This run uses the ASAP7 PDK with modified .lib files. The gates' delay, capacitance and power values were changed, so the results differ from those of the original ASAP7. The other PDK files (.lef, .gds, wire RC) are unchanged.

`src/rtl/adx112_scan_seq_if.sv`:
```
// Handshake bundle between the ADX112 scan sequencer, the SPI driver beneath it
// and the per-channel sample consumer above it.
interface adx112_scan_seq_if;
    logic        adx112_begin;
    logic        adx112_is_busy;
    logic [15:0] adx112_config_value;
    logic [15:0] adx112_dout;
    logic        adx112_dout_valid;
    logic [15:0] ch_data;
    logic [1:0]  ch_id;
    logic        ch_valid;
    logic        scan_done;
    logic        overrun;

    modport master (
        output adx112_begin,
        output adx112_config_value,
        input  adx112_is_busy,
        input  adx112_dout,
        input  adx112_dout_valid,
        output ch_data,
        output ch_id,
        output ch_valid,
        output scan_done,
        output overrun
    );

    modport slave (
        input  adx112_begin,
        input  adx112_config_value,
        output adx112_is_busy,
        output adx112_dout,
        output adx112_dout_valid,
        input  ch_data,
        input  ch_id,
        input  ch_valid,
        input  scan_done,
        input  overrun
    );
endinterface

```
`src/rtl/adx112_scan_seq.sv`:
```
// Round-robin single-ended channel scanner for the ADX112: one driver transaction
// per sample tick, returned words re-tagged with the channel they belong to.
//
// state     | meaning
// ----------+-----------------------------------------------------------
// IDLE      | scanning off; pairing and overrun cleared
// WAIT_TICK | waiting for the next sample tick
// START     | tick seen; waiting for the driver to be free, then begin
// BUSY      | transaction outstanding; waiting for dout_valid
module adx112_scan_seq #(
    parameter int unsigned CLK_FREQ_MHZ   = 100,
    parameter int unsigned SAMPLE_RATE_HZ = 128,
    parameter logic [3:0]  CH_MASK        = 4'b1111,
    parameter logic [2:0]  PGA            = 3'b001,
    parameter logic [2:0]  DR             = 3'b100
) (
    input  logic               clk,
    input  logic               rstn,
    input  logic               enable,
    adx112_scan_seq_if.master  bus
);

    localparam int unsigned PERIOD = CLK_FREQ_MHZ * 1_000_000 / SAMPLE_RATE_HZ;
    localparam int          CNT_W  = (PERIOD > 1) ? $clog2(PERIOD) : 1;
    localparam logic [CNT_W-1:0] TC = CNT_W'(PERIOD - 1);

    function automatic logic [1:0] lowest_ch(input logic [3:0] mask);
        lowest_ch = 2'd0;
        for (int i = 3; i >= 0; i--) begin
            if (mask[i]) lowest_ch = 2'(i);
        end
    endfunction

    function automatic logic [1:0] highest_ch(input logic [3:0] mask);
        highest_ch = 2'd0;
        for (int i = 0; i < 4; i++) begin
            if (mask[i]) highest_ch = 2'(i);
        end
    endfunction

    // Smallest offset is evaluated last so it wins; 2-bit add wraps to the lowest.
    function automatic logic [1:0] next_ch(input logic [1:0] cur, input logic [3:0] mask);
        logic [1:0] cand;
        next_ch = cur;
        for (int i = 3; i >= 1; i--) begin
            cand = cur + 2'(i);
            if (mask[cand]) next_ch = cand;
        end
    endfunction

    // SS=1, MUX=1xx (AINn vs GND), single-shot, TS=0, pull-up on, NOP=01, reserved=1.
    function automatic logic [15:0] cfg_word(input logic [1:0] ch);
        cfg_word = {1'b1, 1'b1, ch, PGA, 1'b1, DR, 1'b0, 1'b1, 2'b01, 1'b1};
    endfunction

    localparam logic [1:0] FIRST_CH = lowest_ch(CH_MASK);
    localparam logic [1:0] LAST_CH  = highest_ch(CH_MASK);

    typedef enum logic [1:0] {
        S_IDLE      = 2'd0,
        S_WAIT_TICK = 2'd1,
        S_START     = 2'd2,
        S_BUSY      = 2'd3
    } state_t;

    state_t            state;
    state_t            nxt_state;
    logic [CNT_W-1:0]  tick_cnt;
    logic              tick;
    logic              leave_idle;
    logic              do_begin;
    logic              do_pair;

    logic [1:0]        cur_ch;
    logic [1:0]        pend_ch;
    logic              pend_valid;

    logic              begin_r;
    logic [15:0]       config_r;
    logic [15:0]       ch_data_r;
    logic [1:0]        ch_id_r;
    logic              ch_valid_r;
    logic              scan_done_r;
    logic              overrun_r;

    // Free-running sample timer, parked at zero whenever scanning is off.
    always_ff @(posedge clk) begin
        if (!rstn || !enable) begin
            tick_cnt <= '0;
        end else if (tick_cnt == TC) begin
            tick_cnt <= '0;
        end else begin
            tick_cnt <= tick_cnt + 1'b1;
        end
    end

    assign tick = enable && (tick_cnt == TC);

    always_ff @(posedge clk) begin
        if (!rstn) begin
            state <= S_IDLE;
        end else begin
            state <= nxt_state;
        end
    end

    always_comb begin
        nxt_state  = state;
        leave_idle = 1'b0;
        do_begin   = 1'b0;
        do_pair    = 1'b0;
        case (state)
            S_IDLE: begin
                if (enable && (CH_MASK != 4'b0000)) begin
                    nxt_state  = S_WAIT_TICK;
                    leave_idle = 1'b1;
                end
            end
            S_WAIT_TICK: begin
                if (!enable) begin
                    nxt_state = S_IDLE;
                end else if (tick) begin
                    nxt_state = S_START;
                end
            end
            S_START: begin
                if (!bus.adx112_is_busy) begin
                    do_begin  = 1'b1;
                    nxt_state = S_BUSY;
                end
            end
            S_BUSY: begin
                if (bus.adx112_dout_valid) begin
                    do_pair   = 1'b1;
                    nxt_state = S_WAIT_TICK;
                end
            end
            default: nxt_state = S_IDLE;
        endcase
    end

    // The device answers with the previous conversion, so each returned word
    // belongs to pend_ch, the channel written one transaction earlier.
    always_ff @(posedge clk) begin
        if (!rstn) begin
            cur_ch      <= 2'd0;
            pend_ch     <= 2'd0;
            pend_valid  <= 1'b0;
            begin_r     <= 1'b0;
            config_r    <= 16'h0000;
            ch_data_r   <= 16'h0000;
            ch_id_r     <= 2'd0;
            ch_valid_r  <= 1'b0;
            scan_done_r <= 1'b0;
            overrun_r   <= 1'b0;
        end else begin
            begin_r     <= do_begin;
            ch_valid_r  <= 1'b0;
            scan_done_r <= 1'b0;

            if (state == S_IDLE) begin
                pend_valid <= 1'b0;
                overrun_r  <= 1'b0;
            end else if (tick && (state == S_START || state == S_BUSY)) begin
                overrun_r <= 1'b1;
            end

            if (leave_idle) begin
                cur_ch <= FIRST_CH;
            end

            if (do_begin) begin
                config_r <= cfg_word(cur_ch);
            end

            if (do_pair) begin
                if (pend_valid) begin
                    ch_valid_r  <= 1'b1;
                    ch_id_r     <= pend_ch;
                    ch_data_r   <= bus.adx112_dout;
                    scan_done_r <= (pend_ch == LAST_CH);
                end
                pend_ch    <= cur_ch;
                pend_valid <= 1'b1;
                cur_ch     <= next_ch(cur_ch, CH_MASK);
            end
        end
    end

    assign bus.adx112_begin        = begin_r;
    assign bus.adx112_config_value = config_r;
    assign bus.ch_data             = ch_data_r;
    assign bus.ch_id               = ch_id_r;
    assign bus.ch_valid            = ch_valid_r;
    assign bus.scan_done           = scan_done_r;
    assign bus.overrun             = overrun_r;

endmodule

```
`src/flat_wrapper.sv`:
```
// flat-port wrapper written by rule: the top's interface ports become plain ports
module adx112_scan_seq_flat 
#(
    parameter int unsigned CLK_FREQ_MHZ   = 100,
    parameter int unsigned SAMPLE_RATE_HZ = 128,
    parameter logic [3:0]  CH_MASK        = 4'b1111,
    parameter logic [2:0]  PGA            = 3'b001,
    parameter logic [2:0]  DR             = 3'b100
)
  (clk, rstn, enable, bus_adx112_begin, bus_adx112_config_value, bus_adx112_is_busy, bus_adx112_dout, bus_adx112_dout_valid, bus_ch_data, bus_ch_id, bus_ch_valid, bus_scan_done, bus_overrun);
  adx112_scan_seq_if bus_i ();
  input  logic clk;
  input  logic rstn;
  input  logic enable;
  output wire logic [$bits(bus_i.adx112_begin)-1:0] bus_adx112_begin;
  output wire logic [$bits(bus_i.adx112_config_value)-1:0] bus_adx112_config_value;
  input wire logic [$bits(bus_i.adx112_is_busy)-1:0] bus_adx112_is_busy;
  input wire logic [$bits(bus_i.adx112_dout)-1:0] bus_adx112_dout;
  input wire logic [$bits(bus_i.adx112_dout_valid)-1:0] bus_adx112_dout_valid;
  output wire logic [$bits(bus_i.ch_data)-1:0] bus_ch_data;
  output wire logic [$bits(bus_i.ch_id)-1:0] bus_ch_id;
  output wire logic [$bits(bus_i.ch_valid)-1:0] bus_ch_valid;
  output wire logic [$bits(bus_i.scan_done)-1:0] bus_scan_done;
  output wire logic [$bits(bus_i.overrun)-1:0] bus_overrun;
  assign bus_adx112_begin = bus_i.adx112_begin;
  assign bus_adx112_config_value = bus_i.adx112_config_value;
  assign bus_i.adx112_is_busy = bus_adx112_is_busy;
  assign bus_i.adx112_dout = bus_adx112_dout;
  assign bus_i.adx112_dout_valid = bus_adx112_dout_valid;
  assign bus_ch_data = bus_i.ch_data;
  assign bus_ch_id = bus_i.ch_id;
  assign bus_ch_valid = bus_i.ch_valid;
  assign bus_scan_done = bus_i.scan_done;
  assign bus_overrun = bus_i.overrun;
  adx112_scan_seq #(.CLK_FREQ_MHZ(CLK_FREQ_MHZ), .SAMPLE_RATE_HZ(SAMPLE_RATE_HZ), .CH_MASK(CH_MASK), .PGA(PGA), .DR(DR)) u_core (.clk(clk), .rstn(rstn), .enable(enable), .bus(bus_i));
endmodule
```
`config.mk`:
```
export PLATFORM = asap7
export DESIGN_NAME = adx112_scan_seq_flat
export DESIGN_NICKNAME = d
export VERILOG_FILES = /design/src/rtl/adx112_scan_seq_if.sv /design/src/rtl/adx112_scan_seq.sv /design/src/flat_wrapper.sv
export SDC_FILE = /design/constraint.sdc
export NUM_CORES = 1
export LEC_CHECK = 0
export ABC_AREA = 1
export BUFFER_PORTS_ARGS = -buffer_cell BUFx4_ASAP7_75t_R
export CORE_MARGIN = 2.5
export CORE_UTILIZATION = 61
export CORNER = WC
export CTS_CLUSTER_DIAMETER = 5
export DETAILED_ROUTE_END_ITERATION = 16
export PLACE_DENSITY = 0.95
export SKIP_CTS_REPAIR_TIMING = 1
export SYNTH_ARGS = -nofsm -noshare
export SYNTH_HDL_FRONTEND = slang
export SYNTH_SLANG_ARGS = --single-unit
export WC_NLDM_LIB_FILES = /design/modified/asap7sc7p5t_AO_RVT_SS_nldm_211120.lib /design/modified/asap7sc7p5t_INVBUF_RVT_SS_nldm_220122.lib /design/modified/asap7sc7p5t_OA_RVT_SS_nldm_211120.lib /design/modified/asap7sc7p5t_SIMPLE_RVT_SS_nldm_211120.lib /design/modified/asap7sc7p5t_SEQ_RVT_SS_nldm_220123.lib
```
`constraint.sdc`:
```
# times in ps, capacitances in fF
create_clock -name clk -period 580 [get_ports clk]
set_clock_uncertainty 5 [all_clocks]
set_input_delay 58 -clock clk [delete_from_list [all_inputs] [get_ports clk]]
set_output_delay 58 -clock clk [all_outputs]
set_load 0.5 [all_outputs]
```
`asap7_excerpts/config.mk`:
```
# Excerpt of asap7/config.mk
# The design's config.mk overrides what is set with ?=.
export DONT_USE_CELLS          = *x1p*_ASAP7* *xp*_ASAP7*
export DONT_USE_CELLS          += SDF* ICG*
export IO_PLACER_H             ?= M4
export IO_PLACER_V             ?= M5
export MIN_ROUTING_LAYER       ?= M2
export MIN_CLK_ROUTING_LAYER   ?= M4
export MAX_ROUTING_LAYER       ?= M7
```
`asap7_excerpts/tech.lef`:
```
# Excerpt of asap7/lef/asap7_tech_1x_201209.lef
LAYER M2
  TYPE ROUTING ;
  DIRECTION HORIZONTAL ;
  WIDTH 0.018 ;
  PITCH 0.045 0.036 ;
END M2
LAYER M3
  TYPE ROUTING ;
  DIRECTION VERTICAL ;
  PITCH 0.036 ;
  WIDTH 0.018 ;
END M3
LAYER M4
  TYPE ROUTING ;
  DIRECTION HORIZONTAL ;
  PITCH 0.048 ;
  WIDTH 0.024 ;
END M4
LAYER M5
  TYPE ROUTING ;
  DIRECTION VERTICAL ;
  PITCH 0.048 ;
  WIDTH 0.024 ;
END M5
LAYER M6
  TYPE ROUTING ;
  DIRECTION HORIZONTAL ;
  PITCH 0.064 ;
  WIDTH 0.032 ;
END M6
LAYER M7
  TYPE ROUTING ;
  DIRECTION VERTICAL ;
  PITCH 0.064 ;
  WIDTH 0.032 ;
  TYPE ROUTING ;
  DIRECTION VERTICAL ;
END M7
# Excerpt of asap7/lef/asap7sc7p5t_28_R_1x_220121a.lef
SITE asap7sc7p5t
  CLASS CORE ;
  SIZE 0.054 BY 0.270 ;
END asap7sc7p5t
```
`asap7_excerpts/setRC.tcl`:
```
# Excerpt of asap7/setRC.tcl
# kohm/um and fF/um, for estimates until the routed wires are extracted.
set_layer_rc -layer M2 -resistance 4.62311E-02 -capacitance 1.84542E-01
set_layer_rc -layer M3 -resistance 3.63251E-02 -capacitance 1.53955E-01
set_layer_rc -layer M4 -resistance 2.03083E-02 -capacitance 1.89434E-01
set_layer_rc -layer M5 -resistance 1.93005E-02 -capacitance 1.71593E-01
set_layer_rc -layer M6 -resistance 1.18619E-02 -capacitance 1.76146E-01
set_layer_rc -layer M7 -resistance 1.25311E-02 -capacitance 1.47030E-01
set_wire_rc -signal -resistance 3.23151E-02 -capacitance 1.73323E-01
set_wire_rc -clock -resistance 5.13971E-02 -capacitance 1.44549E-01
```
`asap7_excerpts/modified/cells.lib`:
```
/* modified .lib (not the original values) */
/* An excerpt, not the whole library; the values are the modified ones that the flow read. Cells:
   for some kinds of gate, the type with the most total area after synthesis of run 1. It also
   covers part of the worst setup path after layout of run 1. Delay tables are given for some arcs
   of that path, cut to the rows and columns near its slews and loads. Further tables are examples,
   with their first few index points only. All files have the units and conditions of the first.
   Everything else is left out. */
/* /design/modified/asap7sc7p5t_AO_RVT_SS_nldm_211120.lib (modified) */
library (asap7sc7p5t_AO_RVT_SS_nldm_211120) {
  delay_model : table_lookup;
  capacitive_load_unit (1,ff);
  leakage_power_unit : "1pW";
  time_unit : "1ps";
  voltage_unit : "1V";
  nom_voltage : 0.63;
  lu_table_template (delay_template_7x7_x1) {
    variable_1 : input_net_transition;
    variable_2 : total_output_net_capacitance;
  }
  power_lut_template (power_template_7x7_x1) {
    variable_1 : input_transition_time;
    variable_2 : total_output_net_capacitance;
  }
  cell (AOI21x1_ASAP7_75t_R) {
    area : 0.11664;
    leakage_power () {
      value : 2405.66;
    }
    pin (Y) {
      direction : output;
      function : "(!A1 * !B) + (!A2 * !B)";
      max_capacitance : 23.04;
      timing () {
        related_pin : "A1";
        timing_sense : negative_unate;
        timing_type : combinational;
        cell_rise (delay_template_7x7_x1) {
          index_1 ("5, 10");
          index_2 ("0.36, 0.72");
          values ( \
            "14.4534, 17.4032", \
            "15.8801, 18.8514" \
          );
        }
      }
      internal_power () {
        related_pin : "B";
        when : "(!A1 * !A2)";
        rise_power (power_template_7x7_x1) {
          index_1 ("5, 10, 20");
          index_2 ("0.36, 0.72");
          values ( \
            "0.17858, 0.180767", \
            "0.175503, 0.176662", \
            "0.171951, 0.173093" \
          );
        }
      }
    }
    pin (A1) {
      direction : input;
      capacitance : 0.9368;
    }
    pin (A2) {
      direction : input;
      capacitance : 0.80567;
    }
    pin (B) {
      direction : input;
      capacitance : 0.970378;
    }
  }
}
/* /design/modified/asap7sc7p5t_INVBUF_RVT_SS_nldm_220122.lib (modified) */
library (asap7sc7p5t_INVBUF_RVT_SS_nldm_211120) {
  lu_table_template (delay_template_7x7_x1) {
    variable_1 : input_net_transition;
    variable_2 : total_output_net_capacitance;
  }
  power_lut_template (power_template_7x7_x1) {
    variable_1 : input_transition_time;
    variable_2 : total_output_net_capacitance;
  }
  cell (BUFx2_ASAP7_75t_R) {
    area : 0.0729;
    leakage_power () {
      value : 2885.43;
    }
    pin (Y) {
      direction : output;
      function : "A";
      max_capacitance : 92.16;
      timing () {
        related_pin : "A";
        timing_sense : positive_unate;
        timing_type : combinational;
        cell_rise (delay_template_7x7_x1) {
          index_1 ("5, 10, 20");
          index_2 ("1.44, 2.88");
          values ( \
            "23.4308, 28.5166", \
            "25.252, 30.3606", \
            "28.7011, 33.7636" \
          );
        }
      }
    }
    pin (A) {
      direction : input;
      capacitance : 0.64832;
    }
  }
  cell (INVx1_ASAP7_75t_R) {
    area : 0.04374;
    leakage_power () {
      value : 1195.1;
    }
    pin (Y) {
      direction : output;
      function : "!A";
      max_capacitance : 46.08;
      timing () {
        related_pin : "A";
        timing_sense : negative_unate;
        timing_type : combinational;
        cell_rise (delay_template_7x7_x1) {
          index_1 ("20, 40, 80");
          index_2 ("0.72, 1.44");
          values ( \
            "12.168, 16.023", \
            "16.1342, 21.461", \
            "21.3839, 28.8012" \
          );
        }
      }
      internal_power () {
        related_pin : "A";
        rise_power (power_template_7x7_x1) {
          index_1 ("5, 10");
          index_2 ("0.72, 1.44");
          values ( \
            "0.109301, 0.110989", \
            "0.106177, 0.108582" \
          );
        }
      }
    }
    pin (A) {
      direction : input;
      capacitance : 0.596129;
    }
  }
  cell (INVx2_ASAP7_75t_R) {
    area : 0.05832;
    pin (Y) {
      direction : output;
      function : "!A";
      max_capacitance : 92.16;
      timing () {
        related_pin : "A";
        timing_sense : negative_unate;
        timing_type : combinational;
        cell_rise (delay_template_7x7_x1) {
          index_1 ("20, 40");
          index_2 ("5.76, 11.52");
          values ( \
            "22.935, 37.6199", \
            "28.9316, 43.6012" \
          );
        }
      }
    }
    pin (A) {
      direction : input;
      capacitance : 1.14264;
    }
  }
}
/* /design/modified/asap7sc7p5t_OA_RVT_SS_nldm_211120.lib (modified) */
library (asap7sc7p5t_OA_RVT_SS_nldm_211120) {
  lu_table_template (delay_template_7x7_x1) {
    variable_1 : input_net_transition;
    variable_2 : total_output_net_capacitance;
  }
  cell (OAI21x1_ASAP7_75t_R) {
    area : 0.11664;
    leakage_power () {
      value : 3169.29;
    }
    pin (Y) {
      direction : output;
      function : "(!A1 * !A2) + (!B)";
      max_capacitance : 46.08;
      timing () {
        related_pin : "A1";
        timing_sense : negative_unate;
        timing_type : combinational;
        cell_rise (delay_template_7x7_x1) {
          index_1 ("5, 10");
          index_2 ("0.72, 1.44");
          values ( \
            "19.0412, 24.9333", \
            "20.8189, 26.6829" \
          );
        }
      }
    }
    pin (A1) {
      direction : input;
      capacitance : 0.935698;
    }
    pin (A2) {
      direction : input;
      capacitance : 0.795674;
    }
    pin (B) {
      direction : input;
      capacitance : 1.06248;
    }
  }
}
/* /design/modified/asap7sc7p5t_SIMPLE_RVT_SS_nldm_211120.lib (modified) */
library (asap7sc7p5t_SIMPLE_RVT_SS_nldm_211120) {
  lu_table_template (delay_template_7x7_x1) {
    variable_1 : input_net_transition;
    variable_2 : total_output_net_capacitance;
  }
  cell (AND2x2_ASAP7_75t_R) {
    area : 0.08748;
    leakage_power () {
      value : 4268.49;
    }
    pin (Y) {
      direction : output;
      function : "(A * B)";
      max_capacitance : 92.16;
      timing () {
        related_pin : "A";
        timing_sense : positive_unate;
        timing_type : combinational;
        cell_rise (delay_template_7x7_x1) {
          index_1 ("5, 10");
          index_2 ("1.44, 2.88");
          values ( \
            "27.765, 33.3322", \
            "29.1641, 34.7286" \
          );
        }
      }
    }
    pin (A) {
      direction : input;
      capacitance : 0.54147;
    }
    pin (B) {
      direction : input;
      capacitance : 0.593369;
    }
  }
  cell (NAND2x1_ASAP7_75t_R) {
    area : 0.08748;
    leakage_power () {
      value : 1540.05;
    }
    pin (Y) {
      direction : output;
      function : "(!A) + (!B)";
      max_capacitance : 46.08;
    }
    pin (A) {
      direction : input;
      capacitance : 1.09138;
    }
    pin (B) {
      direction : input;
      capacitance : 1.09084;
    }
  }
  cell (NAND2x2_ASAP7_75t_R) {
    area : 0.1458;
    pin (Y) {
      direction : output;
      function : "(!A) + (!B)";
      max_capacitance : 92.16;
      timing () {
        related_pin : "B";
        timing_sense : negative_unate;
        timing_type : combinational;
        cell_fall (delay_template_7x7_x1) {
          index_1 ("40, 80");
          index_2 ("11.52, 23.04, 46.08, 92.16");
          values ( \
            "40.1393, 63.191, 109.387, 202.442", \
            "52.2918, 76.0217, 122.435, 215.165" \
          );
        }
      }
    }
    pin (A) {
      direction : input;
      capacitance : 2.11364;
    }
    pin (B) {
      direction : input;
      capacitance : 2.25492;
    }
  }
  cell (NOR2x2_ASAP7_75t_R) {
    area : 0.1458;
    leakage_power () {
      value : 4436.3;
    }
    pin (Y) {
      direction : output;
      function : "(!A * !B)";
      max_capacitance : 92.16;
      timing () {
        related_pin : "A";
        timing_sense : negative_unate;
        timing_type : combinational;
        cell_rise (delay_template_7x7_x1) {
          index_1 ("5, 10, 20");
          index_2 ("1.44, 2.88");
          values ( \
            "16.8513, 22.5522", \
            "18.8102, 24.5508", \
            "22.1938, 27.9713" \
          );
        }
      }
    }
    pin (A) {
      direction : input;
      capacitance : 1.97304;
    }
    pin (B) {
      direction : input;
      capacitance : 2.10067;
    }
  }
  cell (OR3x1_ASAP7_75t_R) {
    area : 0.08748;
    leakage_power () {
      value : 1201.74;
    }
    pin (Y) {
      direction : output;
      function : "(A) + (B) + (C)";
      max_capacitance : 46.08;
      timing () {
        related_pin : "B";
        timing_sense : positive_unate;
        timing_type : combinational;
        cell_fall (delay_template_7x7_x1) {
          index_1 ("40, 80, 160");
          index_2 ("0.72, 1.44, 2.88");
          values ( \
            "61.965, 68.8279, 79.9755", \
            "71.2634, 78.4021, 89.9489", \
            "84.6498, 92.1501, 104.09" \
          );
        }
      }
    }
    pin (A) {
      direction : input;
      capacitance : 0.604097;
    }
    pin (B) {
      direction : input;
      capacitance : 0.561993;
    }
    pin (C) {
      direction : input;
      capacitance : 0.562566;
    }
  }
  cell (OR4x1_ASAP7_75t_R) {
    area : 0.10206;
    pin (Y) {
      direction : output;
      function : "(A) + (B) + (C) + (D)";
      max_capacitance : 46.08;
      timing () {
        related_pin : "A";
        timing_sense : positive_unate;
        timing_type : combinational;
        cell_fall (delay_template_7x7_x1) {
          index_1 ("40, 80, 160, 320");
          index_2 ("0.72, 1.44");
          values ( \
            "70.9762, 78.7808", \
            "83.4065, 91.4019", \
            "100.95, 109.07", \
            "126.9, 135.542" \
          );
        }
      }
    }
    pin (A) {
      direction : input;
      capacitance : 0.609387;
    }
    pin (B) {
      direction : input;
      capacitance : 0.560868;
    }
    pin (C) {
      direction : input;
      capacitance : 0.556438;
    }
    pin (D) {
      direction : input;
      capacitance : 0.577441;
    }
  }
  cell (TIELOx1_ASAP7_75t_R) {
    area : 0.04374;
    leakage_power () {
      value : 2.10933;
    }
    pin (L) {
      direction : output;
      function : "0";
    }
  }
  cell (XOR2x2_ASAP7_75t_R) {
    area : 0.16038;
    leakage_power () {
      value : 3291.53;
    }
    pin (Y) {
      direction : output;
      function : "(A * !B) + (!A * B)";
      max_capacitance : 92.16;
      timing () {
        related_pin : "A";
        timing_sense : positive_unate;
        timing_type : combinational;
        when : "!B";
        cell_rise (delay_template_7x7_x1) {
          index_1 ("5, 10");
          index_2 ("1.44, 2.88");
          values ( \
            "35.3123, 41.8392", \
            "36.8694, 43.3823" \
          );
        }
      }
    }
    pin (A) {
      direction : input;
      capacitance : 0.889618;
    }
    pin (B) {
      direction : input;
      capacitance : 0.946214;
    }
  }
}
/* /design/modified/asap7sc7p5t_SEQ_RVT_SS_nldm_220123.lib (modified) */
library (asap7sc7p5t_SEQ_RVT_SS_nldm_220123) {
  lu_table_template (delay_template_7x7) {
    variable_1 : input_net_transition;
    variable_2 : total_output_net_capacitance;
  }
  power_lut_template (passive_power_template_7x1) {
    variable_1 : input_transition_time;
  }
  cell (DFFHQNx1_ASAP7_75t_R) {
    area : 0.2916;
    leakage_power () {
      value : 4533.47;
    }
    pin (QN) {
      direction : output;
      function : "IQN";
      max_capacitance : 46.08;
      timing () {
        related_pin : "CLK";
        timing_sense : non_unate;
        timing_type : rising_edge;
        cell_fall (delay_template_7x7) {
          index_1 ("80, 160");
          index_2 ("2.88, 5.76, 11.52");
          values ( \
            "110.952, 129.625, 160.206", \
            "125.572, 144.246, 174.862" \
          );
        }
      }
    }
    pin (CLK) {
      direction : input;
      capacitance : 0.56723;
      internal_power () {
        when : "(!D * !QN)";
        fall_power (passive_power_template_7x1) {
          index_1 ("5, 10, 20");
          values ( \
            "0.455815, 0.453691, 0.449553" \
          );
        }
      }
    }
    pin (D) {
      direction : input;
      capacitance : 0.666402;
    }
    ff (IQN,IQNN) {
      clocked_on : "CLK";
      next_state : "!D";
    }
  }
}
```
(results with the modified .lib)
# [After elaboration in Yosys (flattened, before gate mapping)]
# Cells that the tools add are included.
[classes] n_eq_ne=10 n_reduce_logical=16 addsub=4 n_lt_le_gt_ge=3 mux=26 bitwise=1
[ops] op="adder 20 x 1 -> 20 bit, second input constant" count=1
[ops] op="== test 20 bit, second input constant" count=1
[ops] op="2-to-1 mux 2 bit" count=10
[ops] op="2-to-1 mux 1 bit" count=12
[ops] op="< comparator 2 x 3 -> 1 bit, second input constant" count=3
[ops] op="one-hot mux 2 bit (4 select lines)" count=1
[ops] op="binary-select mux 1 bit (select 2 bit)" count=3
[ops] op="== test 2 bit, second input constant" count=3
[ops] op="inequality test 2 bit, second input constant" count=3
[ops] op="AND reduction 2 bit" count=3
[ops] op="adder 2 bit, second input constant" count=2
[ops] op="inequality test 4 bit, second input constant" count=1
[ops] op="AND reduction 4 bit" count=1
[ops] op="nonzero test 2 bit" count=2
[ops] op="OR reduction 2 bit" count=2
[ops] op="inequality test 3 x 2 -> 1 bit, second input constant" count=1
[ops] op="AND reduction 3 bit" count=1
[ops] op="adder 2 x 1 -> 2 bit, second input constant" count=1
[ops] op="== test 2 x 1 -> 1 bit, second input constant" count=1
[ops] op="logical AND 1 bit" count=2
[ops] op="logical NOT 1 bit" count=2
[ops] op="logical NOT 2 bit" count=1
[ops] op="logical OR 1 bit" count=2
[ops] op="inverter 1 bit" count=1
[word_totals] reg_bits=58 out_inout_bits=38 input_bits=21 elab_cells=72

# [Logic depth before layout (Yosys ltp)]
# Gate-level depths: netlist of run 1.
[depth] word_depth=7 ltp_mapped=10 mapped_depth_nobuf=10

# [Least setup slack after synthesis of run 1]
# No wires, ideal clock.
[synth_path] kind="register to register" startpoint="reg u_core.tick_cnt[1]" endpoint="reg u_core.tick_cnt[15]" required_ps=545.7 synth_period_minus_slack_ps=394.3 n_path_buf=0 t_arrival_ps=360.0 path_slack_ps=185.7 path_stages_with_launch=8 setup_ps=29.3 path_cell_list="DFFHQNx1 > NOR2x2 > NAND2x2 > NOR2x2 > NAND2x2 > INVx2 > AO21x1 > AOI21x1"
[synth_between] elab_chain_cells=2 elab_cells_between_ends=3 cone_classes="1 x add/sub; 1 x eq/ne; 1 x reduce/logical"
[synth_lines] element="start, declared" line_no="adx112_scan_seq.sv:68" text="logic [CNT_W-1:0] tick_cnt;"
[synth_lines] element="start signal, assigned" line_no="adx112_scan_seq.sv:93" text="tick_cnt <= tick_cnt + 1'b1;"
[synth_lines] element="branches (longest 2 deep; another with adder 20 x 1 -> 20 bit)"
# Several ways; the timed one is not identified.
# A chain may end at the register's enable or synchronous reset.

# [Final worst setup path of run 1]
[layout_path] startpoint="reg u_core.state[1]" endpoint="reg u_core.scan_done_r, in the netlist u_core.bus.scan_done"
[layout_between] elab_chain_cells=3
[layout_lines] element="start, declared" line_no="adx112_scan_seq.sv:66" text="state_t state;"
[layout_lines] element="start signal, assigned" line_no="adx112_scan_seq.sv:103" text="state <= nxt_state;"
[layout_lines] element="== test 2 bit" line_no="adx112_scan_seq.sv:112" text="case (state)"
[layout_lines] element="2-to-1 mux 1 bit" line_no="adx112_scan_seq.sv:112"
[layout_lines] element="AND reduction 3 bit (no source line)"
[layout_lines] element="end signal, assigned" line_no="adx112_scan_seq.sv:181" text="scan_done_r <= (pend_ch == LAST_CH);"
[layout_lines] element="end, declared" line_no="adx112_scan_seq.sv:83" text="logic scan_done_r;"
# Every way passes these cells.

# [The excerpt's cells in the synthesized netlist of run 1]
[synth_cell_usage] cell="DFFHQNx1" count=52 total_area_um2=15.163
[synth_cell_usage] cell="AOI21x1" count=28 total_area_um2=3.266
[synth_cell_usage] cell="INVx1" count=68 total_area_um2=2.974
[synth_cell_usage] cell="NAND2x1" count=31 total_area_um2=2.712
[synth_cell_usage] cell="OAI21x1" count=21 total_area_um2=2.449
[synth_cell_usage] cell="NOR2x2" count=14 total_area_um2=2.041
[synth_cell_usage] cell="XOR2x2" count=11 total_area_um2=1.764
[synth_cell_usage] cell="BUFx2" count=18 total_area_um2=1.312
[synth_cell_usage] cell="NAND2x2" count=5 total_area_um2=0.729
[synth_cell_usage] cell="AND2x2" count=8 total_area_um2=0.700
[synth_cell_usage] cell="OR3x1" count=5 total_area_um2=0.437
[synth_cell_usage] cell="INVx2" count=4 total_area_um2=0.233
[synth_cell_usage] cell="OR4x1" count=1 total_area_um2=0.102
[synth_cell_usage] cell="TIELOx1" count=1 total_area_um2=0.044
[synth_cell_usage] cell="other types (14)" count=57 total_area_um2=6.853
[synth_cell_usage] cell="all cells" count=324 total_area_um2=40.780

# [Cell delays on the worst setup path of the routed design of run 1]
# With extracted wires. A load is pins plus wire; the timer also models wire resistance, so a delay can differ from the table's value at that load.
[layout_path_start] kind="register to register" launch_clk_at_ps=91.7
[layout_path_arcs] cell="DFFHQNx1" pins="CLK -> QN" edge_in_out="rise -> fall" wire_delay_in_ps=0.0 input_slew_ps=81.9 load_cap_fF=5.99 arc_delay_ps=131.1 t_out_ps=222.8
[layout_path_arcs] cell="OR3x1" pins="B -> Y" edge_in_out="fall -> fall" wire_delay_in_ps=0.2 input_slew_ps=83.8 load_cap_fF=1.74 arc_delay_ps=81.5 t_out_ps=304.5
[layout_path_arcs] cell="INVx2" pins="A -> Y" edge_in_out="fall -> rise" wire_delay_in_ps=0.1 input_slew_ps=38.4 load_cap_fF=8.29 arc_delay_ps=34.4 t_out_ps=338.9
[layout_path_arcs] cell="NAND2x2" pins="B -> Y" edge_in_out="rise -> fall" wire_delay_in_ps=1.4 input_slew_ps=53.7 load_cap_fF=31.13 arc_delay_ps=77.9 t_out_ps=418.3
[layout_path_arcs] cell="OR4x1" pins="A -> Y" edge_in_out="fall -> fall" wire_delay_in_ps=3.3 input_slew_ps=153.8 load_cap_fF=0.69 arc_delay_ps=99.2 t_out_ps=520.7
[layout_path_arcs] cell="INVx1" pins="A -> Y" edge_in_out="fall -> rise" wire_delay_in_ps=0.0 input_slew_ps=30.4 load_cap_fF=0.84 arc_delay_ps=15.0 t_out_ps=535.8
[layout_path_end] t_arrival_ps=535.8 required_ps=648.4 path_slack_ps=112.5

(results with the modified .lib)
==> results of run 1 <==
[path summary, 6_finish.rpt]
path | endpoint | startpoint | slack [ps] | depth (start not counted)
worst min-delay path | u_core.bus.ch_data[5] | bus_adx112_dout[5] | 22 | 4
worst min register to register | u_core.bus.overrun | u_core.bus.overrun | 73 | 1
worst max-delay path | u_core.bus.scan_done | u_core.state[1] | 113 | 5
worst max register to register | u_core.bus.scan_done | u_core.state[1] | 113 | 5
[Yosys cell counts]
cell type	instances	area [um^2]
AND2x2	8	0.700
AND3x1	6	0.525
AND4x1	1	0.102
AO21x1	6	0.525
AO22x1	1	0.131
AOI21x1	28	3.27
BUFx12f	1	0.262
BUFx2	18	1.31
BUFx3	2	0.175
DFFHQNx1	52	15.2
INVx1	68	2.97
INVx2	4	0.233
NAND2x1	31	2.71
NAND2x2	5	0.729
NAND3x1	9	1.44
NAND3x2	3	0.875
NOR2x1	16	1.40
NOR2x2	14	2.04
OA211x2	1	0.117
OA21x2	7	0.714
OAI21x1	21	2.45
OR2x2	1	0.0875
OR3x1	5	0.437
OR4x1	1	0.102
TIELOx1	1	0.0437
XNOR2x2	2	0.321
XOR2x1	1	0.175
XOR2x2	11	1.76
[state kept, by name (all words and copies together), names as in the netlist]
register,cells
u_core.cur_ch,2
u_core.bus.ch_id,2
u_core.bus.ch_data,16
u_core.bus.overrun,1
u_core.bus.ch_valid,1
u_core.bus.adx112_config_value,3
u_core.bus.adx112_begin,1
u_core.bus.scan_done,1
u_core.state,2
u_core.pend_ch,2
u_core.tick_cnt,20
u_core.pend_valid,1
[power by group]
| group | internal [mW] | leakage (nW) | switching [mW] | total [mW] |
|---|---|---|---|---|
| combinational | 0.0140 | 748 | 0.0133 | 0.0280 |
| sequential | 0.0872 | 189 | 0.00204 | 0.0895 |
| clock | 0.0408 | 38.7 | 0.0327 | 0.0735 |
| total | 0.142 | 976 | 0.0480 | 0.191 |
[metal layers]
layer / wire length [um] / up-vias / share of wire, % / global-route usage [%]
M7: 0 / - / 0 / 0
M6: 0 / 0 / 0 / 0
M5: 41 / 0 / 5.8 / 2.33
M4: 47 / 31 / 6.7 / 1.17
M3: 337 / 110 / 48 / 9.49
M2: 279 / 1294 / 40 / 10.8
M1: - / 1077 / - / -
[cells by family after synthesis]
kind of cell | after synthesis
simple gates | 100
flops | 52
compound gates | 64
buf+inv | 93
xor+xnor | 14
other cells | 1
[critical path, delay by kind of cell, from the launching register on]
family	cells	cell delay, ps
buffers and inverters	2	49
and+or+nand+nor	3	259
DFF	1	131
[final cells by class]
| cell class | instances | share of cell area, % |
|---|---|---|
| Inverter | 72 | 6.58 |
| Sequential cell | 52 | 31.1 |
| Tap cell | 58 | 3.47 |
| Multi-Input combinational cell | 178 | 42.3 |
| Clock buffer | 7 | 2.54 |
| Clock inverter | 1 | 0.120 |
| Tie cell | 6 | 0.539 |
| Timing Repair Buffer | 68 | 13.3 |
[metrics by stage]
step	instances	util, %	hold WS (ps)	worst slack [ps]
final	442	76.8	21.9	113
after global routing	442	76.8	19.2	95.3
after CTS	426	75.0	-4.06	110
after detailed placement	418	72.9	76.4	126
after global placement	418	72.9	75.6	135
after floorplan	329	-	72.0	186
==> results.sh, run 1 <==
export IMPL_status="finished clean"
export IMPL_grt_pass1_wl_um=1130
export IMPL_synth_comb_area_leader="simple AND/OR/NAND/NOR gates"
export IMPL_grt_max_degree=37
export IMPL_h_tree_depth=2
export IMPL_fp_dieArea_um2=174
export IMPL_grt_usage_pct=4.90
export IMPL_rows=29
export IMPL_port_buffer_count=52
export IMPL_fin_nets=404
export IMPL_start_kind="flop"
export IMPL_worstMarginPinSlew_ps=232
export IMPL_syn_to_final_growth_pct=19.5
export IMPL_cts_tree="built"
export IMPL_cp_required_ps=648
export IMPL_p_per_area_mw_per_mm2=3920
export IMPL_finalCritPeriodShare_pct=80.6
export IMPL_netlist_cell_type_count=28
export IMPL_drive_gt1_share_pct=34.4
export IMPL_place_area_um2=46.2
export IMPL_cp_arrival_ps=536
export IMPL_grt_pass1_vias=2463
export IMPL_rsz0062_at_grt="false"
export IMPL_maxCapViolations=0
export IMPL_finalHoldViolations=0
export IMPL_cts_sinks=52
export IMPL_critPathKind="flop to flop"
export IMPL_gp_congestion=0.538
export IMPL_io_pins=59
export IMPL_finalCriticalPeriod_ps=467
export IMPL_path_cells="OR3x1 -> INVx2 -> NAND2x2 -> OR4x1 -> INVx1"
export IMPL_final_antenna_net_count=0
export IMPL_cts_buffers=5
export IMPL_synth_fa_ha_area_share_pct=0
export IMPL_die_h_um=13.2
export IMPL_design_area_um2=48.7
export IMPL_cp_max_fo=36
export IMPL_die_x_um=13.2
export IMPL_netlist_instances=324
export IMPL_ir_drop_v=0.00137
export IMPL_cts_root_buf="BUFx2"
export IMPL_cpPeakStageDelay_ps=131
export IMPL_start_util_pct=64.3
export IMPL_critPathCaptureType="flop"
export IMPL_fmax_mhz=2140
export IMPL_drt_pass1_iterations=3
export IMPL_power_leakage_nw=976
export IMPL_routed_via_density=5.68
export IMPL_synth_xor_area_share_pct=5.54
export IMPL_drc=0
export IMPL_synth_compound_area_share_pct=17.7
export IMPL_yosysSeqAreaShare_pct=37.2
export IMPL_clock_path_buffers=2
export IMPL_antenna_cells=0
export IMPL_maxSlewHeadroom_pct=27.6
export IMPL_yosysWarnings=1
export IMPL_hold_path_class="primary input to flop"
export IMPL_place_hpwl_um=570
export IMPL_clkSlewWorstSetupHoldPaths_ps=86
export IMPL_final_seq_area_um2=15.2
export IMPL_multi_input_area_um2=20.6
export IMPL_fillers=249
export IMPL_drv_slew=0
export IMPL_cpMaxStageDelayCell="DFFHQNx1"
export IMPL_mostFrequentLayoutCells="INVx1, BUFx4, DFFHQNx1"
export IMPL_vias=2512
export IMPL_wl_per_cell_um=1.60
export IMPL_syn_area_per_cell_um2=0.126
export IMPL_fin_tns_setup_ps=0
export IMPL_synthSimpleGateAreaFrac_pct=27.4
export IMPL_final_common_cell="INVx1"
export IMPL_drt_total_wl_um=705
export IMPL_power_mw=0.191
export IMPL_core_um2=63.4
export IMPL_finalSetupViolations=0
export IMPL_overflow=0
export IMPL_first_iter_violations=66
export IMPL_syn_area_um2=40.8
export IMPL_synth_seq_cells=52
export IMPL_insertion_delay_ps=93
Note: power is estimated with default switching activity, not from simulation.
==> run 2, diff against run 1 <==
--- a/config.mk
+++ b/config.mk
@@ -8,11 +8,11 @@
 export ABC_AREA = 1
 export BUFFER_PORTS_ARGS = -buffer_cell BUFx4_ASAP7_75t_R
 export CORE_MARGIN = 2.5
-export CORE_UTILIZATION = 61
+export CORE_UTILIZATION = 51
 export CORNER = WC
 export CTS_CLUSTER_DIAMETER = 5
 export DETAILED_ROUTE_END_ITERATION = 16
-export PLACE_DENSITY = 0.95
+export PLACE_DENSITY = 0.86
 export SKIP_CTS_REPAIR_TIMING = 1
 export SYNTH_ARGS = -nofsm -noshare
 export SYNTH_HDL_FRONTEND = slang
==> constraint.sdc (replaced) <==
# times in ps, capacitances in fF
create_clock -name clk -period 417 [get_ports clk]
set_clock_uncertainty 5 [all_clocks]
set_input_delay 41.7 -clock clk [delete_from_list [all_inputs] [get_ports clk]]
set_output_delay 41.7 -clock clk [all_outputs]
set_load 0.5 [all_outputs]
(results with the modified .lib)
==> run 2 against run 1 <==
Total power increased by 28%. Worst hold slack got worse by 14 ps. Fmax increased by 15%. Critical endpoint is now u_core.tick_cnt[13]. Wire length increased by 0.99%. Die area increased by 12%. Global-route usage decreased by 0.50 points.
==> results.sh, run 2 (synthesis results as in run 1) <==
export IMPL_status="finished clean"
export IMPL_use_m3_pct=8.50
export IMPL_finalCriticalPeriod_ps=407
export IMPL_hold_path_class="primary input to flop"
export IMPL_timing_rr_end="u_core.tick_cnt[13]"
export IMPL_endpoint="u_core.tick_cnt[13]"
export IMPL_drive_gt1_share_pct=36.9
export IMPL_finalHoldViolations=0
export IMPL_clkSlewWorstSetupHoldPaths_ps=85
export IMPL_cp_max_fo=5
export IMPL_worst_path_most_repeated_cell="NOR2x2"
export IMPL_cpMaxStageDelayCell="DFFHQNx1"
export IMPL_reg2reg_from="u_core.tick_cnt[1]"
export IMPL_fillers=377
export IMPL_cts_sinks=52
export IMPL_critPathKind="flop to flop"
export IMPL_wl_per_cell_um=1.53
export IMPL_wl_m2_um=297
export IMPL_drt_total_wl_um=712
export IMPL_busiest_layer="M2"
export IMPL_grt_usage_pct=4.40
export IMPL_largest_register="u_core.tick_cnt"
export IMPL_gp_congestion=0.525
export IMPL_clock_path_buffers=2
export IMPL_maxCapViolations=0
export IMPL_cp_required_ps=482
export IMPL_worst_hold_startpoint="bus_adx112_dout[1]"
export IMPL_grt_pass1_vias=2483
export IMPL_fin_nets=421
export IMPL_critPathCaptureType="flop"
export IMPL_worstMarginPinSlew_ps=129
export IMPL_cp_arrival_ps=472
export IMPL_power_leakage_nw=1020
export IMPL_utilization_pct=65.5
export IMPL_p_per_area_mw_per_mm2=4900
export IMPL_core_um2=76.5
export IMPL_maxSlewHeadroom_pct=59.6
export IMPL_routed_via_density=5.51
export IMPL_mostFrequentLayoutCells="INVx1, BUFx4, DFFHQNx1"
export IMPL_rows=32
export IMPL_fmax_mhz=2460
export IMPL_r2r_cells=7
export IMPL_die_h_um=13.9
export IMPL_m2_usage_pct=9.65
export IMPL_port_buffer_count=52
export IMPL_drc=0
export IMPL_final_common_cell="INVx1"
export IMPL_finalCritPeriodShare_pct=97.5
export IMPL_place_hpwl_um=566
export IMPL_syn_to_final_growth_pct=22.8
export IMPL_final_antenna_net_count=0
export IMPL_h_tree_depth=2
export IMPL_ir_drop_v=0.00199
export IMPL_cts_root_buf="BUFx2"
export IMPL_path_cells="NOR2x2 -> NAND2x2 -> NOR2x2 -> BUFx3 -> NAND3x1 -> XOR2x2 -> NOR2x1"
export IMPL_finalSetupViolations=0
export IMPL_cts_tree="built"
export IMPL_io_pins=59
export IMPL_drv_slew=0
export IMPL_insertion_delay_ps=92
export IMPL_grt_pass1_wl_um=1150
export IMPL_use_m4_pct=1.85
export IMPL_largest_reg_flops=20
export IMPL_grt_max_degree=29
export IMPL_start_kind="flop"
export IMPL_wl_m3_um=328
export IMPL_cts_buffers=5
export IMPL_vias=2561
export IMPL_start_util_pct=53.3
export IMPL_wl_m4_um=52
export IMPL_reg2reg_setup_slack_ps=10
export IMPL_fp_dieArea_um2=194
export IMPL_first_iter_violations=15
export IMPL_overflow=0
export IMPL_startpoint="u_core.tick_cnt[1]"
export IMPL_die_x_um=13.9
export IMPL_power_mw=0.245
export IMPL_drt_pass1_iterations=2
export IMPL_cpPeakStageDelay_ps=126
export IMPL_antenna_cells=0
run 2: stage by stage:
step	setup slack, ps	hold slack [ps]	TNS [ps]	std cells	area (um^2)
after floorplan	22.7	55.7	0	329	41.0
after global placement	11.7	75.5	0	433	47.3
after detailed placement	3.21	76.5	0	433	47.3
after CTS	-14.8	-21.0	-25.3	441	48.3
after global routing	-0.000777	1.25	0	465	50.1
final	10.3	8.10	0	465	50.1
run 2: where the power goes:
group          switching (mW)  internal, mW  total, mW
logic                  0.0196        0.0206     0.0410
registers             0.00184         0.121      0.123
clock network          0.0447        0.0361     0.0809
run 2: metal layers:
layer  part of all wire, %  vias up
M4                     7.3       32
M5                     4.6        0
M7                       0        -
M3                      46       88
M2                      42     1330
M1                       -     1111
M6                       0        0
run 2: how the worst min path moves through the flow:
stage / to / slack, ps / cells past startpoint
after global routing: u_core.bus.adx112_begin / 1 / 3
after CTS: u_core.bus.ch_data[7] / -21 / 3
final: u_core.bus.ch_data[1] / 8 / 4
after floorplan: u_core.bus.ch_data[15] / 56 / 2
after detailed placement: u_core.bus.overrun / 77 / 1
after global placement: u_core.bus.overrun / 76 / 1
run 2: worst max-delay path: cells and delay by family, from the launching register on:
family        cells  cell delay (ps)
xor+xnor          1               52
buf+inv           1               41
flops             1              126
simple gates      5              159
run 2: cell type report:
class | instances | area, um^2 | area share [%]
Clock buffer | 6 | 0.802 | 1.60
Timing Repair Buffer | 85 | 8.02 | 16.0
Tie cell | 6 | 0.262 | 0.524
Multi-Input combinational cell | 178 | 20.6 | 41.2
Sequential cell | 52 | 15.2 | 30.3
Inverter | 72 | 3.21 | 6.40
Tap cell | 64 | 1.87 | 3.73
Clock inverter | 2 | 0.160 | 0.320
==> run 3, diff against run 2 <==
--- a/config.mk
+++ b/config.mk
@@ -8,11 +8,11 @@
 export ABC_AREA = 1
 export BUFFER_PORTS_ARGS = -buffer_cell BUFx4_ASAP7_75t_R
 export CORE_MARGIN = 2.5
-export CORE_UTILIZATION = 51
+export CORE_UTILIZATION = 45
 export CORNER = WC
 export CTS_CLUSTER_DIAMETER = 5
 export DETAILED_ROUTE_END_ITERATION = 16
-export PLACE_DENSITY = 0.86
+export PLACE_DENSITY = 0.79
 export SKIP_CTS_REPAIR_TIMING = 1
 export SYNTH_ARGS = -nofsm -noshare
 export SYNTH_HDL_FRONTEND = slang
(results with the modified .lib)
==> run 3 against run 2 <==
Setup slack gained 3.5 ps. Final cell count grew 3.4%. Largest power group unchanged. Clock power is 1% higher. Non-clock buffer count increased by 12. Count of clock-buffer cells in the layout unchanged. Largest cell class unchanged. Sequential cell count unchanged. Critical endpoint unchanged. Design area rose by 2.2%. Highest routed layer unchanged. Fmax is 0.87% higher. Core utilization down 6.4 points. Sequential share of layout area shrank 0.66 points.
==> results.sh, run 3 (synthesis results as in run 1) <==
export IMPL_wl_m4_um=40
export IMPL_wl_m2_um=307
export IMPL_drive_gt1_share_pct=38.7
export IMPL_routed_via_density=5.32
export IMPL_worstMarginPinSlew_ps=134
export IMPL_drc=0
export IMPL_place_hpwl_um=559
export IMPL_rows=34
export IMPL_utilization_pct=59.0
export IMPL_clkSlewWorstSetupHoldPaths_ps=85
export IMPL_maxSlewHeadroom_pct=58.2
export IMPL_clock_path_buffers=2
export IMPL_finalSetupViolations=0
export IMPL_finalCritPeriodShare_pct=96.7
export IMPL_cp_required_ps=493
export IMPL_multi_input_area_um2=20.6
export IMPL_grt_pass1_vias=2441
export IMPL_fmax_mhz=2480
export IMPL_hold_path_class="primary input to flop"
export IMPL_largest_register="u_core.tick_cnt"
export IMPL_first_iter_violations=66
export IMPL_cts_sinks=52
export IMPL_wl_m3_um=302
export IMPL_fp_dieArea_um2=211
export IMPL_mostFrequentLayoutCells="INVx1, BUFx4, DFFHQNx1"
export IMPL_cts_tree="built"
export IMPL_cp_arrival_ps=480
export IMPL_finalHoldViolations=0
export IMPL_vias=2557
export IMPL_grt_usage_pct=3.99
export IMPL_cp_max_fo=7
export IMPL_h_tree_depth=2
export IMPL_drv_slew=0
export IMPL_antenna_cells=0
export IMPL_finalCriticalPeriod_ps=403
export IMPL_overflow=0
export IMPL_fin_nets=433
export IMPL_insertion_delay_ps=94
export IMPL_final_seq_area_um2=15.2
export IMPL_drt_total_wl_um=694
export IMPL_largest_reg_flops=20
export IMPL_maxCapViolations=0
export IMPL_drt_pass1_iterations=2
export IMPL_start_util_pct=47.0
export IMPL_ir_drop_v=0.00193
export IMPL_hold_ws_ps=6.66
export IMPL_die_x_um=14.5
export IMPL_final_common_cell="INVx1"
export IMPL_power_leakage_nw=1060
export IMPL_critPathCaptureType="flop"
export IMPL_cts_buffers=5
export IMPL_grt_pass1_wl_um=1130
export IMPL_cts_root_buf="BUFx2"
export IMPL_status="finished clean"
export IMPL_place_ws_ps=3.03
export IMPL_power_mw=0.247
export IMPL_grt_max_degree=33
export IMPL_port_buffer_count=52
export IMPL_place_area_um2=47.4
export IMPL_wl_per_cell_um=1.44
export IMPL_die_h_um=14.5
export IMPL_gp_congestion=0.508
export IMPL_rsz0062_at_grt="true"
export IMPL_critPathKind="flop to flop"
export IMPL_fillers=444
export IMPL_fin_ws_ps=13.8
export IMPL_start_kind="flop"
export IMPL_p_per_area_mw_per_mm2=4820
export IMPL_io_pins=59
export IMPL_design_area_um2=51.2
export IMPL_final_antenna_net_count=0
export IMPL_syn_to_final_growth_pct=25.6
export IMPL_core_um2=86.8
==> run 3: path summary, 6_finish.rpt <==
kind                              start                     end  slack (ps)  cells past startpoint
hold / removal      bus_adx112_dout[11]  u_core.bus.ch_data[11]           7                      4
setup reg to reg     u_core.tick_cnt[3]     u_core.tick_cnt[13]          14                      7
setup / recovery     u_core.tick_cnt[3]     u_core.tick_cnt[13]          14                      7
hold reg to reg   u_core.bus.ch_data[8]   u_core.bus.ch_data[8]          74                      1
==> run 3: worst max-delay path, stage by stage (launching register included) <==
cell	delay, ps
DFFHQNx1	127
NOR2x2	42
NAND2x2	30
NOR2x2	48
BUFx2	45
NAND3x1	19
XOR2x2	52
NOR2x1	20
==> run 3: through the flow <==
stage | instances | TNS, ps
global route | 481 | -3.21
global placement | 437 | 0
finish | 481 | 0
floorplan | 329 | 0
CTS | 445 | -29.6
detailed placement | 437 | 0
==> run 3: final cells by class <==
type                       count  share of cell area, %
clock buffer                   6                   1.57
sequential                    52                   29.6
inverter                      72                   6.26
tie                            6                  0.512
clock inverter                 2                  0.313
timing repair buffer          97                   17.6
tap                           68                   3.87
multi-input combinational    178                   40.3
==> run 3: where the power goes <==
group,leakage [nW],total [mW],internal [mW],switching [mW]
Sequential,189,0.124,0.121,0.00210
Clock,26.5,0.0817,0.0361,0.0455
Combinational,845,0.0417,0.0215,0.0194
Total,1060,0.247,0.179,0.0670
==> run 3: routing by layer <==
metal  vias up  track usage, %  share of wire, %
M1        1135               -                 -
M4          35            1.48               5.8
M6           0               0                 0
M2        1296            9.36                44
M7           -               0                 0
M5           0            1.66               6.2
M3          91            7.03                44
